==> src/rtl/nibble_pkg.sv <==
// Shared definitions for the nibble max scheduler: FSM encoding and default
// sizing shared with the external comparator.
package nibble_pkg;

  typedef enum logic [1:0] {
    ST_LOAD  = 2'd0,
    ST_ISSUE = 2'd1,
    ST_WAIT  = 2'd2,
    ST_DONE  = 2'd3
  } state_e;

  localparam int unsigned CMP_LAT_DEFAULT = 5;
  localparam int unsigned DEPTH_DEFAULT   = 8;
  localparam int unsigned W_DEFAULT       = 4;

  // Bits needed to hold an element count of 0..depth.
  function automatic int unsigned cnt_width(input int unsigned depth);
    return $clog2(depth + 1);
  endfunction

endpackage

==> src/rtl/nibble_max_scheduler_if.sv <==
// Producer / comparator / consumer signal bundle of the nibble max scheduler.
// The scheduler uses the slave view; the surrounding system uses master.
interface nibble_max_scheduler_if
  import nibble_pkg::*;
#(
  parameter int unsigned DEPTH = DEPTH_DEFAULT,
  parameter int unsigned W     = W_DEFAULT
);
  localparam int unsigned CW = cnt_width(DEPTH);

  logic          in_valid;
  logic [W-1:0]  in_data;
  logic          in_last;
  logic          in_ready;
  logic [W-1:0]  cmp_a;
  logic [W-1:0]  cmp_b;
  logic [W-1:0]  cmp_result;
  logic          busy;
  logic          out_valid;
  logic [W-1:0]  out_max;
  logic [CW-1:0] out_count;
  logic          out_ready;

  modport master (
    output in_valid, in_data, in_last, cmp_result, out_ready,
    input  in_ready, cmp_a, cmp_b, busy, out_valid, out_max, out_count
  );

  modport slave (
    input  in_valid, in_data, in_last, cmp_result, out_ready,
    output in_ready, cmp_a, cmp_b, busy, out_valid, out_max, out_count
  );

endinterface

==> src/rtl/nibble_burst_buffer.sv <==
// DEPTH x W burst register file. The write pointer doubles as the element
// count once the burst is closed; reads are indexed and combinational.
module nibble_burst_buffer
  import nibble_pkg::*;
#(
  parameter int unsigned DEPTH = DEPTH_DEFAULT,
  parameter int unsigned W     = W_DEFAULT
)(
  input  logic                       clk,
  input  logic                       reset,
  input  logic                       wr_en_i,
  input  logic [W-1:0]               wr_data_i,
  input  logic                       clr_i,
  input  logic [cnt_width(DEPTH)-1:0] rd_idx_i,
  output logic [cnt_width(DEPTH)-1:0] count_o,
  output logic [W-1:0]               rd_data_o
);
  localparam int unsigned CW = cnt_width(DEPTH);
  localparam int unsigned AW = (DEPTH > 1) ? $clog2(DEPTH) : 1;

  logic [W-1:0]  mem_q [DEPTH];
  logic [CW-1:0] wr_ptr_q;
  logic [CW-1:0] wr_ptr_d;

  always_comb begin
    wr_ptr_d = wr_ptr_q;
    if (clr_i) begin
      wr_ptr_d = '0;
    end else if (wr_en_i) begin
      wr_ptr_d = wr_ptr_q + CW'(1);
    end
  end

  always_ff @(posedge clk) begin
    if (!reset) begin
      wr_ptr_q <= '0;
      for (int i = 0; i < int'(DEPTH); i++) begin
        mem_q[i] <= '0;
      end
    end else begin
      wr_ptr_q <= wr_ptr_d;
      if (wr_en_i && !clr_i) begin
        mem_q[AW'(wr_ptr_q)] <= wr_data_i;
      end
    end
  end

  assign count_o   = wr_ptr_q;
  assign rd_data_o = mem_q[AW'(rd_idx_i)];

endmodule

==> src/rtl/nibble_max_scheduler.sv <==
// Buffers a nibble burst, then walks it through the shared external
// comparator one pair at a time (running max vs next element).
module nibble_max_scheduler
  import nibble_pkg::*;
#(
  parameter int unsigned DEPTH   = DEPTH_DEFAULT,
  parameter int unsigned W       = W_DEFAULT,
  parameter int unsigned CMP_LAT = CMP_LAT_DEFAULT
)(
  input  logic                  clk,
  input  logic                  reset,
  nibble_max_scheduler_if.slave bus
);
  localparam int unsigned CW  = cnt_width(DEPTH);
  localparam int unsigned WCW = (CMP_LAT < 1) ? 1 : $clog2(CMP_LAT + 1);

  state_e         state_q, state_d;
  logic [CW-1:0]  rd_idx_q, rd_idx_d;
  logic [WCW-1:0] wait_cnt_q, wait_cnt_d;
  logic [W-1:0]   max_q, max_d;
  logic [W-1:0]   cmp_a_q, cmp_a_d;
  logic [W-1:0]   cmp_b_q, cmp_b_d;
  logic [W-1:0]   out_max_q, out_max_d;
  logic [CW-1:0]  out_count_q, out_count_d;
  logic           out_valid_q, out_valid_d;

  logic           buf_wr_en;
  logic           buf_clr;
  logic [CW-1:0]  buf_count;
  logic [W-1:0]   buf_rd_data;

  nibble_burst_buffer #(
    .DEPTH (DEPTH),
    .W     (W)
  ) u_buf (
    .clk       (clk),
    .reset     (reset),
    .wr_en_i   (buf_wr_en),
    .wr_data_i (bus.in_data),
    .clr_i     (buf_clr),
    .rd_idx_i  (rd_idx_q),
    .count_o   (buf_count),
    .rd_data_o (buf_rd_data)
  );

  // Next-state and datapath control.
  always_comb begin
    state_d     = state_q;
    rd_idx_d    = rd_idx_q;
    wait_cnt_d  = wait_cnt_q;
    max_d       = max_q;
    cmp_a_d     = cmp_a_q;
    cmp_b_d     = cmp_b_q;
    out_max_d   = out_max_q;
    out_count_d = out_count_q;
    out_valid_d = out_valid_q;
    buf_wr_en   = 1'b0;
    buf_clr     = 1'b0;

    case (state_q)
      ST_LOAD: begin
        if (bus.in_valid) begin
          buf_wr_en = 1'b1;
          if (buf_count == '0) begin
            max_d = bus.in_data;
          end
          // Burst closes on in_last or when the buffer fills.
          if (bus.in_last || (buf_count == CW'(DEPTH - 1))) begin
            if (buf_count == '0) begin
              state_d     = ST_DONE;
              out_max_d   = bus.in_data;
              out_count_d = CW'(1);
              out_valid_d = 1'b1;
            end else begin
              rd_idx_d = CW'(1);
              state_d  = ST_ISSUE;
            end
          end
        end
      end

      ST_ISSUE: begin
        cmp_a_d    = max_q;
        cmp_b_d    = buf_rd_data;
        wait_cnt_d = '0;
        state_d    = ST_WAIT;
      end

      ST_WAIT: begin
        // Sample one edge after the comparator output has settled.
        if (wait_cnt_q == WCW'(CMP_LAT)) begin
          max_d    = bus.cmp_result;
          rd_idx_d = rd_idx_q + CW'(1);
          if (rd_idx_q == (buf_count - CW'(1))) begin
            state_d     = ST_DONE;
            out_max_d   = bus.cmp_result;
            out_count_d = buf_count;
            out_valid_d = 1'b1;
          end else begin
            state_d = ST_ISSUE;
          end
        end else begin
          wait_cnt_d = wait_cnt_q + WCW'(1);
        end
      end

      ST_DONE: begin
        if (bus.out_ready) begin
          out_valid_d = 1'b0;
          buf_clr     = 1'b1;
          state_d     = ST_LOAD;
        end
      end

      default: begin
        state_d = ST_LOAD;
      end
    endcase
  end

  always_ff @(posedge clk) begin
    if (!reset) begin
      state_q     <= ST_LOAD;
      rd_idx_q    <= '0;
      wait_cnt_q  <= '0;
      max_q       <= '0;
      cmp_a_q     <= '0;
      cmp_b_q     <= '0;
      out_max_q   <= '0;
      out_count_q <= '0;
      out_valid_q <= 1'b0;
    end else begin
      state_q     <= state_d;
      rd_idx_q    <= rd_idx_d;
      wait_cnt_q  <= wait_cnt_d;
      max_q       <= max_d;
      cmp_a_q     <= cmp_a_d;
      cmp_b_q     <= cmp_b_d;
      out_max_q   <= out_max_d;
      out_count_q <= out_count_d;
      out_valid_q <= out_valid_d;
    end
  end

  // in_ready is held low while reset is asserted, independent of state.
  assign bus.in_ready  = reset && (state_q == ST_LOAD);
  assign bus.busy      = (state_q != ST_LOAD);
  assign bus.cmp_a     = cmp_a_q;
  assign bus.cmp_b     = cmp_b_q;
  assign bus.out_valid = out_valid_q;
  assign bus.out_max   = out_max_q;
  assign bus.out_count = out_count_q;

endmodule

==> src/flat_wrapper.sv <==
// flat-port wrapper written by rule: the top's interface ports become plain ports
module nibble_max_scheduler_flat import nibble_pkg::*;
#(
  parameter int unsigned DEPTH   = DEPTH_DEFAULT,
  parameter int unsigned W       = W_DEFAULT,
  parameter int unsigned CMP_LAT = CMP_LAT_DEFAULT
)
  (clk, reset, bus_in_valid, bus_in_data, bus_in_last, bus_cmp_result, bus_out_ready, bus_in_ready, bus_cmp_a, bus_cmp_b, bus_busy, bus_out_valid, bus_out_max, bus_out_count);
  nibble_max_scheduler_if #(.DEPTH(DEPTH), .W(W)) bus_i ();
  input  logic clk;
  input  logic reset;
  input wire logic [$bits(bus_i.in_valid)-1:0] bus_in_valid;
  input wire logic [$bits(bus_i.in_data)-1:0] bus_in_data;
  input wire logic [$bits(bus_i.in_last)-1:0] bus_in_last;
  input wire logic [$bits(bus_i.cmp_result)-1:0] bus_cmp_result;
  input wire logic [$bits(bus_i.out_ready)-1:0] bus_out_ready;
  output wire logic [$bits(bus_i.in_ready)-1:0] bus_in_ready;
  output wire logic [$bits(bus_i.cmp_a)-1:0] bus_cmp_a;
  output wire logic [$bits(bus_i.cmp_b)-1:0] bus_cmp_b;
  output wire logic [$bits(bus_i.busy)-1:0] bus_busy;
  output wire logic [$bits(bus_i.out_valid)-1:0] bus_out_valid;
  output wire logic [$bits(bus_i.out_max)-1:0] bus_out_max;
  output wire logic [$bits(bus_i.out_count)-1:0] bus_out_count;
  assign bus_i.in_valid = bus_in_valid;
  assign bus_i.in_data = bus_in_data;
  assign bus_i.in_last = bus_in_last;
  assign bus_i.cmp_result = bus_cmp_result;
  assign bus_i.out_ready = bus_out_ready;
  assign bus_in_ready = bus_i.in_ready;
  assign bus_cmp_a = bus_i.cmp_a;
  assign bus_cmp_b = bus_i.cmp_b;
  assign bus_busy = bus_i.busy;
  assign bus_out_valid = bus_i.out_valid;
  assign bus_out_max = bus_i.out_max;
  assign bus_out_count = bus_i.out_count;
  nibble_max_scheduler #(.DEPTH(DEPTH), .W(W), .CMP_LAT(CMP_LAT)) u_core (.clk(clk), .reset(reset), .bus(bus_i));
endmodule
==> config.mk <==
export PLATFORM = ihp-sg13g2
export DESIGN_NAME = nibble_max_scheduler_flat
export DESIGN_NICKNAME = d
export VERILOG_FILES = /design/src/rtl/nibble_pkg.sv /design/src/rtl/nibble_max_scheduler_if.sv /design/src/rtl/nibble_burst_buffer.sv /design/src/rtl/nibble_max_scheduler.sv /design/src/flat_wrapper.sv
export SDC_FILE = /design/constraint.sdc
export NUM_CORES = 1
export LEC_CHECK = 0
export BUFFER_PORTS_ARGS = -buffer_cell sg13g2_buf_2
export CAP_MARGIN = 20
export CORE_MARGIN = 20
export CORE_UTILIZATION = 56
export DETAILED_ROUTE_END_ITERATION = 8
export PLACE_DENSITY = 0.86
export SLEW_MARGIN = 20
export SYNTH_ARGS = -nofsm -noshare
export SYNTH_HDL_FRONTEND = slang
export SYNTH_SLANG_ARGS = --single-unit
==> constraint.sdc <==
create_clock -name clk -period 2.7 [get_ports clk]
set_clock_uncertainty 0.15 [all_clocks]
set_input_delay 0.54 -clock clk [delete_from_list [all_inputs] [get_ports clk]]
set_output_delay 0.54 -clock clk [all_outputs]
set_load 0.005 [all_outputs]
; After elaboration in Yosys (flattened, before gate mapping)
; Memory sizes are Yosys's and may differ from the RTL's. A register that Yosys moved wholly into a read port is not among the register bits.
; Index checks and enable logic that the tools add are counted.
[totals]
reg_bits = 30
ram_bits = 32
in_bits = 13
out_inout_bits = 19
wordCells = 95
n_memories = 1
[mem_list]
columns = name, depth, width, read_ports, rd_ports_with_merged_regs, write_ports, line
row1 = u_core.u_buf.mem_q, 8, 4, 1, 1, 8, nibble_burst_buffer.sv:21  ; logic [W-1:0] mem_q [DEPTH];
[op_classes]
add_sub_neg = 4
eq_ne = 14
mux = 47
bitwise = 1
reduce_logical = 19
[op_table]
columns = cell, count
row1 = $mux W4, 17
row2 = $pmux W4 S2, 4
row3 = $mux W1, 15
row4 = $mux W2, 6
row5 = $add A4 B1 Y4 const B, 2
row6 = $ne A2 B1 Y1 const B, 4
row7 = $ne A2 B2 Y1 const B, 4
row8 = $pmux W2 S4, 1
row9 = $reduce_and A4 Y1, 2
row10 = $reduce_and A7 Y1, 1
row11 = $mux W3, 2
row12 = $pmux W3 S2, 1
row13 = $reduce_and A6 Y1, 1
row14 = $reduce_bool A2 Y1, 3
row15 = $reduce_and A5 Y1, 1
row16 = $eq A2 B2 Y1 const B, 2
row17 = $eq A4 B3 Y1 const B, 1
row18 = $eq A4 B4 Y1, 1
row19 = $logic_not A4 Y1, 1
row20 = $reduce_or A4 Y1, 1
row21 = $sub A4 B1 Y4 const B, 1
row22 = $add A3 B1 Y3 const B, 1
row23 = $eq A3 B3 Y1 const B, 1
row24 = $pmux W1 S3, 1
row25 = other kinds (9), 11

; Logic depth before layout (Yosys ltp)
; Gate-level depths: netlist of the first run.
[depth]
ltp_word = 9
ltp_mapped = 8
ltp_nobuf = 6

; Modules after synthesis
; A second synthesis of the first run with hierarchy kept.
[unflattened]
hier_cells = 337
hier_area_um2 = 6397.5
[modules_own_cells]
columns = module, instances, cells_per_inst, area_each_um2, seq_area_each_um2
row1 = nibble_burst_buffer, 1, 148, 3405.6, 1763.6
row2 = nibble_max_scheduler, 1, 189, 2991.9, 1469.7

; Worst setup path before layout of the first run
; No wires, ideal clock.
[synth_path]
path_type = in2out
from = input reset
to = output bus_in_ready
arrival_ns = 0.911
required_time_ns = 2.010
setup_slack_ns = 1.099
cell_stages = 4
path_buffers = 2
path_cell_list = buf_4 > inv_4 > buf_1 > nor2_1
[synth_via]
elab_chain_cells = 1
[synth_lines]
columns = element, line
row1 = "start, declared", flat_wrapper.sv:11  ; input logic reset;
row2 = $logic_and A1 B1 Y1, nibble_max_scheduler.sv:146  ; assign bus.in_ready = reset && (state_q == ST_LOAD);
row3 = "end, declared", flat_wrapper.sv:17  ; output wire logic [$bits(bus_i.in_ready)-1:0] bus_in_ready;
; No other way between the ends.

; Final worst setup path of the first run
; Same ends and word-level chain as after synthesis.

==> flow_metrics.tcl, run 1 <==
set metrics [dict create \
    post_cts_setup_inserts 0 \
    die-width_um 147 \
    cts_root_buf "sg13g2_buf_4" \
    synthToLayoutAreaGrowth_pct 18.0 \
    global_route_wire_length_before_repair_um 18100 \
    clkSinkCount 66 \
    antenna_violating_nets_post_route 0 \
    reg_to_reg_start "u_core.state_q[0]" \
    synth_warnings 1 \
    globalRoute.totalOverflow 0 \
    drt-vias-per-instance 5.96 \
    number_of_max_fanout_violations_in_the_final_report 1 \
    tapcells_inserted 0 \
    drive_gt1_share_pct 13.1 \
    netlist_area_mm2 0.00640 \
    power.static_leakage_nw 251 \
    crit_path_end "bus_in_ready" \
    maxClockFrequency_mhz 593 \
    rsz0062_at_grt "no" \
    cp_data_required_time_ps 2010 \
    num_rows 27 \
    maxSlewHeadroom_pct 82.3 \
    post_synthesis_sequential_area_ratio_pct 50.6 \
    nets 505 \
    worstSetupStartpoint "reset" \
    synth_simple_gate_area_share_pct 20.9 \
    detail_route.wl_per_cell_um 22.9 \
    worst_setup_hold_path_clk_slew_ps 30 \
    hold_buffers 0 \
    post_synth_num_cell_types 38 \
    detailed_place_hpwl_um 8840 \
    violations_in_the_final_reports "max-fanout violations" \
    antenna_cells 0 \
    antenna_found_initial 0 \
    rrSetupSlack_ps 1160 \
    die-height_um 147 \
    setup_viol 0 \
    grt_max_degree 17 \
    tritoncts "done" \
    peakVddDrop_uv 3310 \
    layout_worst_path_cycle_share_pct 62.4 \
    syn-instance-count 373 \
    synth_xor_xnor_area_share_pct 1.36 \
    whs_ps 145 \
    cts_buffer_depth 2 \
    power-per-cell-area_mw_per_mm2 319 \
    critPathLaunchType "input pin" \
    core_area_mm2 0.0109 \
    status "complete, but fails checks" \
    finalCriticalPeriod_ps 1690 \
    drt-total-wl_um 11500 \
    dr.pass1.iters 4 \
    vias_in_the_first_global_route 2876 \
    placement.io_buffers 31 \
    worst_r2r_path_depth 5 \
    min_path_type "reg -> reg" \
    cts_made_buffers 17 \
    cts-resized-gates 0 \
    kind_of_critical_path "in -> out" \
    tightest_slew_ps 445 \
    mean_syn_cell_area_um2 17.1 \
    floorplan.initialDensity_pct 58.8 \
    track_usage_pct 7.50 \
    slew_viol_final 0 \
    totalNegativeSetupSlack_ps 0 \
    critPathCaptureType "primary output" \
    design.die.area_mm2 0.0216 \
    synth_mux_area_share_pct 6.18 \
    dr_total_vias 3002 \
    h_tree_depth 4 \
    hold_start "u_core.u_buf.mem_q[3][0]" \
    top_level_ports 32 \
    synth-seq-cells 66 \
    clk_latency_ps 340 \
    synth_compound_gate_area_share_pct 14.0 \
    drt_iter0_markers 168 \
    report.final.hold_viol_count 0 \
    path_max_fanout 8 \
    route.detailed.drc 0 \
    dominant_combinational_cell_family_by_area_after_synthesis "simple AND/OR/NAND/NOR gates" \
    r2r-end "u_core.u_buf.mem_q[4][3]" \
    place_congestion 0.507 \
    max-cap-violations 0 \
    cp.arrival_ps 1000 \
]
==> metrics by stage <==
stage | utilization (%) | total power, mW | area [um^2] | setup WS [ps] | std cells
after floorplan | - | 1.60 | 6870 | 1100 | 438
after global placement | 65.1 | 1.66 | 7080 | 1010 | 473
after detailed placement | 65.1 | 1.66 | 7080 | 956 | 473
after CTS | 69.4 | 2.42 | 7550 | 1010 | 504
after global routing | 69.4 | 2.49 | 7550 | 971 | 504
final | 69.4 | 2.41 | 7550 | 1010 | 504
==> power by group <==
part | total [mW] | internal, mW | switching [mW]
clock | 0.754 | 0.462 | 0.292
combinational | 0.248 | 0.109 | 0.139
sequential | 1.41 | 1.39 | 0.0203
==> cell usage after synthesis, drive strengths merged <==
cell    number  area, um^2
inv         25         149
o21ai       47         426
or4          2        29.0
and3         1        12.7
a22oi        4        43.4
mux4         8         305
nand3       39         354
mux2         5        90.7
nand2b       7        74.4
nor2        20         156
or3          3        38.1
nand2       27         207
nor4         1        21.8
a221oi       7         102
nand3b       2        25.4
a21o         2        25.4
dfrbpq      66        3230
nor3         9        81.6
and4         1        14.5
xor2         2        29.0
and2        12         109
tiehi        1        7.26
nand4        7        76.2
buf         26         288
nor2b        9        85.3
or2          6        54.4
xnor2        4        58.1
a21oi       30         299
==> final cells by class <==
| cell class | instances | area [um^2] |
|---|---|---|
| fillers | 501 | 3330 |
| flip-flops and latches | 66 | 3230 |
| multi-input cells | 255 | 2720 |
| repair buffers | 61 | 499 |
| tie cells | 66 | 479 |
| clock buffers | 17 | 392 |
| inverters | 25 | 149 |
| clock inverters | 14 | 76.2 |
==> cells in the final DEF, fill, tap and decap left out, drive strengths merged <==
master,synthesis,layout
nor2,20,20
mux4,8,8
buf,26,78
nand2b,7,7
inv,25,39
nor2b,9,9
or4,2,2
nand3,39,39
a221oi,7,7
xnor2,4,4
xor2,2,2
a22oi,4,4
mux2,5,5
and3,1,1
nand3b,2,2
dfrbpq,66,66
nor3,9,9
and2,12,12
nand2,27,27
a21oi,30,30
o21ai,47,47
or2,6,6
or3,3,3
and4,1,1
nor4,1,1
a21o,2,2
tiehi,1,66
nand4,7,7
==> layer usage <==
layer | global-route usage [%] | wire, um | vias up
Metal4 | 0.215 | 502 | 0
Metal3 | 10.9 | 4830 | 80
Metal2 | 20.1 | 6190 | 1370
Metal5 | 0 | 0 | -
Metal1 | - | - | 1552
==> registers in the layout, indices dropped and copies added, names as in the netlist <==
signal,count
u_core.u_buf.mem_q,32
u_core.bus.cmp_a,4
u_core.bus.cmp_b,4
u_core.bus.out_count,4
u_core.bus.out_max,4
u_core.max_q,4
u_core.rd_idx_q,4
u_core.u_buf.count_o,4
u_core.wait_cnt_q,3
u_core.state_q,2
u_core.bus.out_valid,1
==> worst min path at each step <==
stage	endpoint	slack (ps)	cells after the start
6_report	u_core.u_buf.mem_q[3][0]	140	2
5_1_grt	u_core.bus.out_max[0]	160	2
4_1_cts	u_core.bus.cmp_a[0]	140	2
3_5_place_dp	u_core.u_buf.mem_q[1][1]	140	2
3_3_place_gp	u_core.u_buf.mem_q[5][0]	130	2
2_1_floorplan	u_core.u_buf.mem_q[1][0]	120	2
==> kinds of logic after synthesis <==
kind of cell | Yosys count
buffers and inverters | 51
flip-flops | 66
multiplexers | 13
AO/OA/AOI/OAI | 90
XOR/XNOR | 6
AND/OR/NAND/NOR | 146
other | 1
==> worst max-delay path: stages <==
cell           delay, ps
sg13g2_buf_2         100
sg13g2_inv_4          40
sg13g2_buf_1         150
sg13g2_nor2_1         90
sg13g2_buf_2          80
(Power assumes the default switching activity.)
==> run 2: changes to the inputs <==
- clock period: 2.7 -> 1.6 ns (I/O delays scaled with it)
==> run 2 against run 1 <==
Compared with the run above:
- the run still ends with max-fanout violations unresolved
- die area unchanged
- design area increased by 0.75%
- global-route usage increased by 0.54 points
- worst setup slack got worse by 920 ps
- final cell count increased by 1.2%
- clock power increased by 68%
- power increased by 70%
- worst hold slack got worse by 110 ps
- sequential share of layout area decreased by 0.32 points
- via count increased by 4.6%
- sequential cell count unchanged
- critical path depth unchanged
- critical endpoint is now u_core.max_q[2]
==> flow_metrics.tcl, run 2 (same netlist as run 1, synthesis figures left out) <==
set metrics [dict create \
    kind_of_critical_path "reg -> reg" \
    core_area_mm2 0.0109 \
    tightest_slew_ps 382 \
    min_path_type "in -> reg" \
    clk_latency_ps 330 \
    floorplan.initialDensity_pct 58.8 \
    tritoncts "done" \
    clkSinkCount 66 \
    antenna_cells 0 \
    dp_worst_setup_slack_ps 106 \
    fin_cells 510 \
    cts-resized-gates 0 \
    hold_start "reset" \
    critPathLaunchType "flop" \
    cp_data_required_time_ps 1630 \
    drt-total-wl_um 12500 \
    track_usage_pct 8.04 \
    design.die.area_mm2 0.0216 \
    antenna_violating_nets_post_route 0 \
    cp.arrival_ps 1530 \
    num_rows 27 \
    path_max_fanout 8 \
    rrSetupSlack_ps 90 \
    hold_path_depth 3 \
    totalNegativeSetupSlack_ps 0 \
    min_to "u_core.u_buf.mem_q[7][0]" \
    report.final.hold_viol_count 0 \
    place_congestion 0.508 \
    r2r-end "u_core.max_q[2]" \
    cts_made_buffers 17 \
    post-place-cells 479 \
    dr.pass1.iters 4 \
    worst_setup_hold_path_clk_slew_ps 30 \
    detailed_place_hpwl_um 9400 \
    layout_worst_path_cycle_share_pct 94.1 \
    setup_viol 0 \
    maxClockFrequency_mhz 664 \
    drt-vias-per-instance 6.15 \
    max-cap-violations 0 \
    reg_to_reg_start "u_core.wait_cnt_q[0]" \
    rsz0062_at_grt "no" \
    maxSlewHeadroom_pct 84.8 \
    status "complete, but fails checks" \
    largest_register "u_core.u_buf.mem_q" \
    power.static_leakage_nw 245 \
    worstSetupStartpoint "u_core.wait_cnt_q[0]" \
    slew_viol_final 0 \
    nets 511 \
    placement.io_buffers 31 \
    most-common-layout-cells "sg13g2_dfrbpq_1, sg13g2_tiehi, sg13g2_o21ai_1" \
    timing.final.ws_setup_ps 93.8 \
    cts_root_buf "sg13g2_buf_4" \
    drive_gt1_share_pct 13.7 \
    worst_r2r_path_depth 5 \
    max_ffs_per_register 32 \
    drt_iter0_markers 262 \
    finalCriticalPeriod_ps 1510 \
    violations_in_the_final_reports "max-fanout violations" \
    h_tree_depth 4 \
    number_of_max_fanout_violations_in_the_final_report 1 \
    final_core_utilization_pct 69.9 \
    hold_buffers 0 \
    synthToLayoutAreaGrowth_pct 18.9 \
    route.detailed.drc 0 \
    detail_route.wl_per_cell_um 24.6 \
    dr_total_vias 3139 \
    vias_in_the_first_global_route 2931 \
    antenna_found_initial 0 \
    top_level_ports 32 \
    global_route_wire_length_before_repair_um 19300 \
    post_cts_setup_inserts 0 \
    num-fill-cells 508 \
    tapcells_inserted 0 \
    critPathCaptureType "flop" \
    cts_buffer_depth 2 \
    power-per-cell-area_mw_per_mm2 537 \
    grt_max_degree 17 \
    globalRoute.totalOverflow 0 \
    die-height_um 147 \
    die-width_um 147 \
    peakVddDrop_uv 7910 \
    whs_ps 34.5 \
]
==> run 2: worst max path at each step <==
stage | end | slack (ps) | depth (start not counted)
2_1_floorplan | u_core.u_buf.mem_q[3][3] | 350 | 7
4_1_cts | u_core.u_buf.mem_q[7][2] | 100 | 7
3_5_place_dp | u_core.u_buf.mem_q[7][2] | 110 | 7
6_report | u_core.max_q[2] | 90 | 5
5_1_grt | u_core.max_q[2] | 3 | 5
3_3_place_gp | u_core.u_buf.mem_q[7][2] | 170 | 7
==> run 2: layout make-up <==
type,count,area (um^2),share of cell area (%)
inverter,25,149,1.96
sequential,66,3230,42.5
multi-input combinational,255,2720,35.8
tie,66,479,6.30
clock buffer,17,392,5.16
timing repair buffer,67,555,7.30
clock inverter,14,76.2,1.00
==> run 2: power by group <==
part | switching, mW | internal [mW]
sequential | 0.0407 | 2.34
clock | 0.495 | 0.779
combinational | 0.247 | 0.186
total | 0.782 | 3.30
==> run 2: metrics by stage <==
step | total power [mW] | area [um^2]
after floorplan | 2.71 | 6870
after CTS | 4.10 | 7600
after detailed placement | 2.82 | 7130
after global placement | 2.80 | 7130
after global routing | 4.21 | 7600
final | 4.09 | 7600
==> run 2: worst max-delay path, cell delays in order (launching register included) <==
cell and delay, ps:
sg13g2_dfrbpq_1 230, sg13g2_nand3b_1 170, sg13g2_nand2b_2 210, sg13g2_a22oi_1 350, sg13g2_nor2_1 100, sg13g2_nor3_1 150
==> run 2: metal layers <==
metal / global-route usage, % / wire [um] / share of wire, % / vias up
Metal4: 0.537 / 937 / 7.5 / 7
Metal5: 0 / 34 / 0.27 / -
Metal2: 21.8 / 6510 / 52 / 1415
Metal1: - / - / - / 1563
Metal3: 11.3 / 5050 / 40 / 154
==> run 3: changes to the inputs <==
- RECOVER_POWER: default -> 25
==> run 3 against run 2 <==
Compared with the run above:
- the flow still finishes with violations (max-fanout violations)
- worst setup slack better by 0.97 ps
- wire length down 0.33%
- first-iteration DRC count up 0.76%
- sequential power about the same
- design area down 0.41%
- combinational power down 1%
- core utilization down 0.28 points
- power about the same
- register-to-register slack about the same
- sequential share of layout area up 0.17 points
- global-route usage unchanged
- via count up 0.13%
- critical path type unchanged
- largest cell class unchanged
==> flow_metrics.tcl, run 3 (same netlist as run 1, synthesis figures left out) <==
set metrics [dict create \
    critPathLaunchType "flop" \
    drt-vias-per-instance 6.16 \
    layout_worst_path_cycle_share_pct 94.1 \
    design.die.area_mm2 0.0216 \
    global_route_wire_length_before_repair_um 19300 \
    placement.io_buffers 31 \
    hold_buffers 0 \
    power-per-cell-area_mw_per_mm2 540 \
    cts_made_buffers 17 \
    tritoncts "done" \
    dr.pass1.iters 4 \
    min_path_type "in -> reg" \
    largest_register "u_core.u_buf.mem_q" \
    cts_buffer_depth 2 \
    synthToLayoutAreaGrowth_pct 18.4 \
    tapcells_inserted 0 \
    grt_max_degree 17 \
    place_congestion 0.508 \
    cp.arrival_ps 1540 \
    track_usage_pct 8.04 \
    die-height_um 147 \
    route.detailed.drc 0 \
    num_rows 27 \
    totalNegativeSetupSlack_ps 0 \
    nets 511 \
    report.final.hold_viol_count 0 \
    detail_route.wl_per_cell_um 24.5 \
    cts_root_buf "sg13g2_buf_4" \
    core_area_mm2 0.0109 \
    drive_gt1_share_pct 10.4 \
    top_level_ports 32 \
    clk_latency_ps 330 \
    maxClockFrequency_mhz 664 \
    num-fill-cells 516 \
    cts-resized-gates 0 \
    detailed_place_hpwl_um 9400 \
    path_max_fanout 8 \
    dr_total_vias 3143 \
    finalCriticalPeriod_ps 1510 \
    worst_setup_hold_path_clk_slew_ps 30 \
    max-cap-violations 0 \
    power.static_leakage_nw 245 \
    drt-total-wl_um 12500 \
    drt_iter0_markers 264 \
    maxSlewHeadroom_pct 84.6 \
    antenna_found_initial 0 \
    die-width_um 147 \
    violations_in_the_final_reports "max-fanout violations" \
    h_tree_depth 4 \
    most-common-layout-cells "sg13g2_dfrbpq_1, sg13g2_tiehi, sg13g2_buf_1" \
    slew_viol_final 0 \
    vias_in_the_first_global_route 2931 \
    tightest_slew_ps 386 \
    max_ffs_per_register 32 \
    clkSinkCount 66 \
    antenna_violating_nets_post_route 0 \
    antenna_cells 0 \
    status "complete, but fails checks" \
    rsz0062_at_grt "no" \
    cp_data_required_time_ps 1630 \
    number_of_max_fanout_violations_in_the_final_report 1 \
    peakVddDrop_uv 7920 \
    setup_viol 0 \
    post_cts_setup_inserts 0 \
    floorplan.initialDensity_pct 58.8 \
    power.total_mw 4.09 \
    kind_of_critical_path "reg -> reg" \
    critPathCaptureType "flop" \
    globalRoute.totalOverflow 0 \
]
## run 3: cell count changes in the layout (fill, tap and decap cells not counted)
cell          change
sg13g2_buf_1     +17
sg13g2_buf_2     -17
## run 3: cell type report
cell class,instances,area [um^2],share of cell area (%)
sequential,66,3230,42.7
multi-input combinational,255,2720,35.9
timing repair buffer,67,524,6.93
tie,66,479,6.33
clock buffer,17,392,5.18
inverter,25,149,1.97
clock inverter,14,76.2,1.01
## run 3: final timing paths
kind | startpoint | to | slack (ps) | cells past startpoint
worst max register to register | u_core.wait_cnt_q[0] | u_core.max_q[2] | 90 | 5
worst min-delay path | reset | u_core.u_buf.mem_q[7][3] | 50 | 3
worst max-delay path | u_core.wait_cnt_q[0] | u_core.max_q[2] | 90 | 5
worst min register to register | u_core.u_buf.mem_q[5][2] | u_core.u_buf.mem_q[5][2] | 140 | 2
## run 3: routing by layer
layer	routed length, um	GRT usage, %	share of wire (%)
Metal2	6580	21.8	53
Metal3	5030	11.3	40
Metal4	856	0.537	6.9
Metal5	28	0	0.22
## run 3: worst max-delay path: stages, from the launching register on
cell	delay [ps]
sg13g2_dfrbpq_1	230
sg13g2_nand3b_1	160
sg13g2_nand2b_2	210
sg13g2_a22oi_1	350
sg13g2_nor2_1	100
sg13g2_nor3_1	150
## run 3: per-stage QoR
stage          util [%]  hold slack [ps]  cells  instance area, um^2  setup slack [ps]
6_report           69.6             49.4    510                 7570              94.8
5_1_grt            69.6             25.2    510                 7570              2.95
4_1_cts            69.9             17.6    510                 7600               102
3_5_place_dp       65.6              132    479                 7130               106
3_3_place_gp       65.6              125    479                 7130               169
2_1_floorplan         -              116    438                 6870               350
## run 3: power breakdown
group          internal (mW)  switching, mW
clock                  0.779          0.500
combinational          0.182          0.247
sequential              2.34         0.0403
total                   3.30          0.788
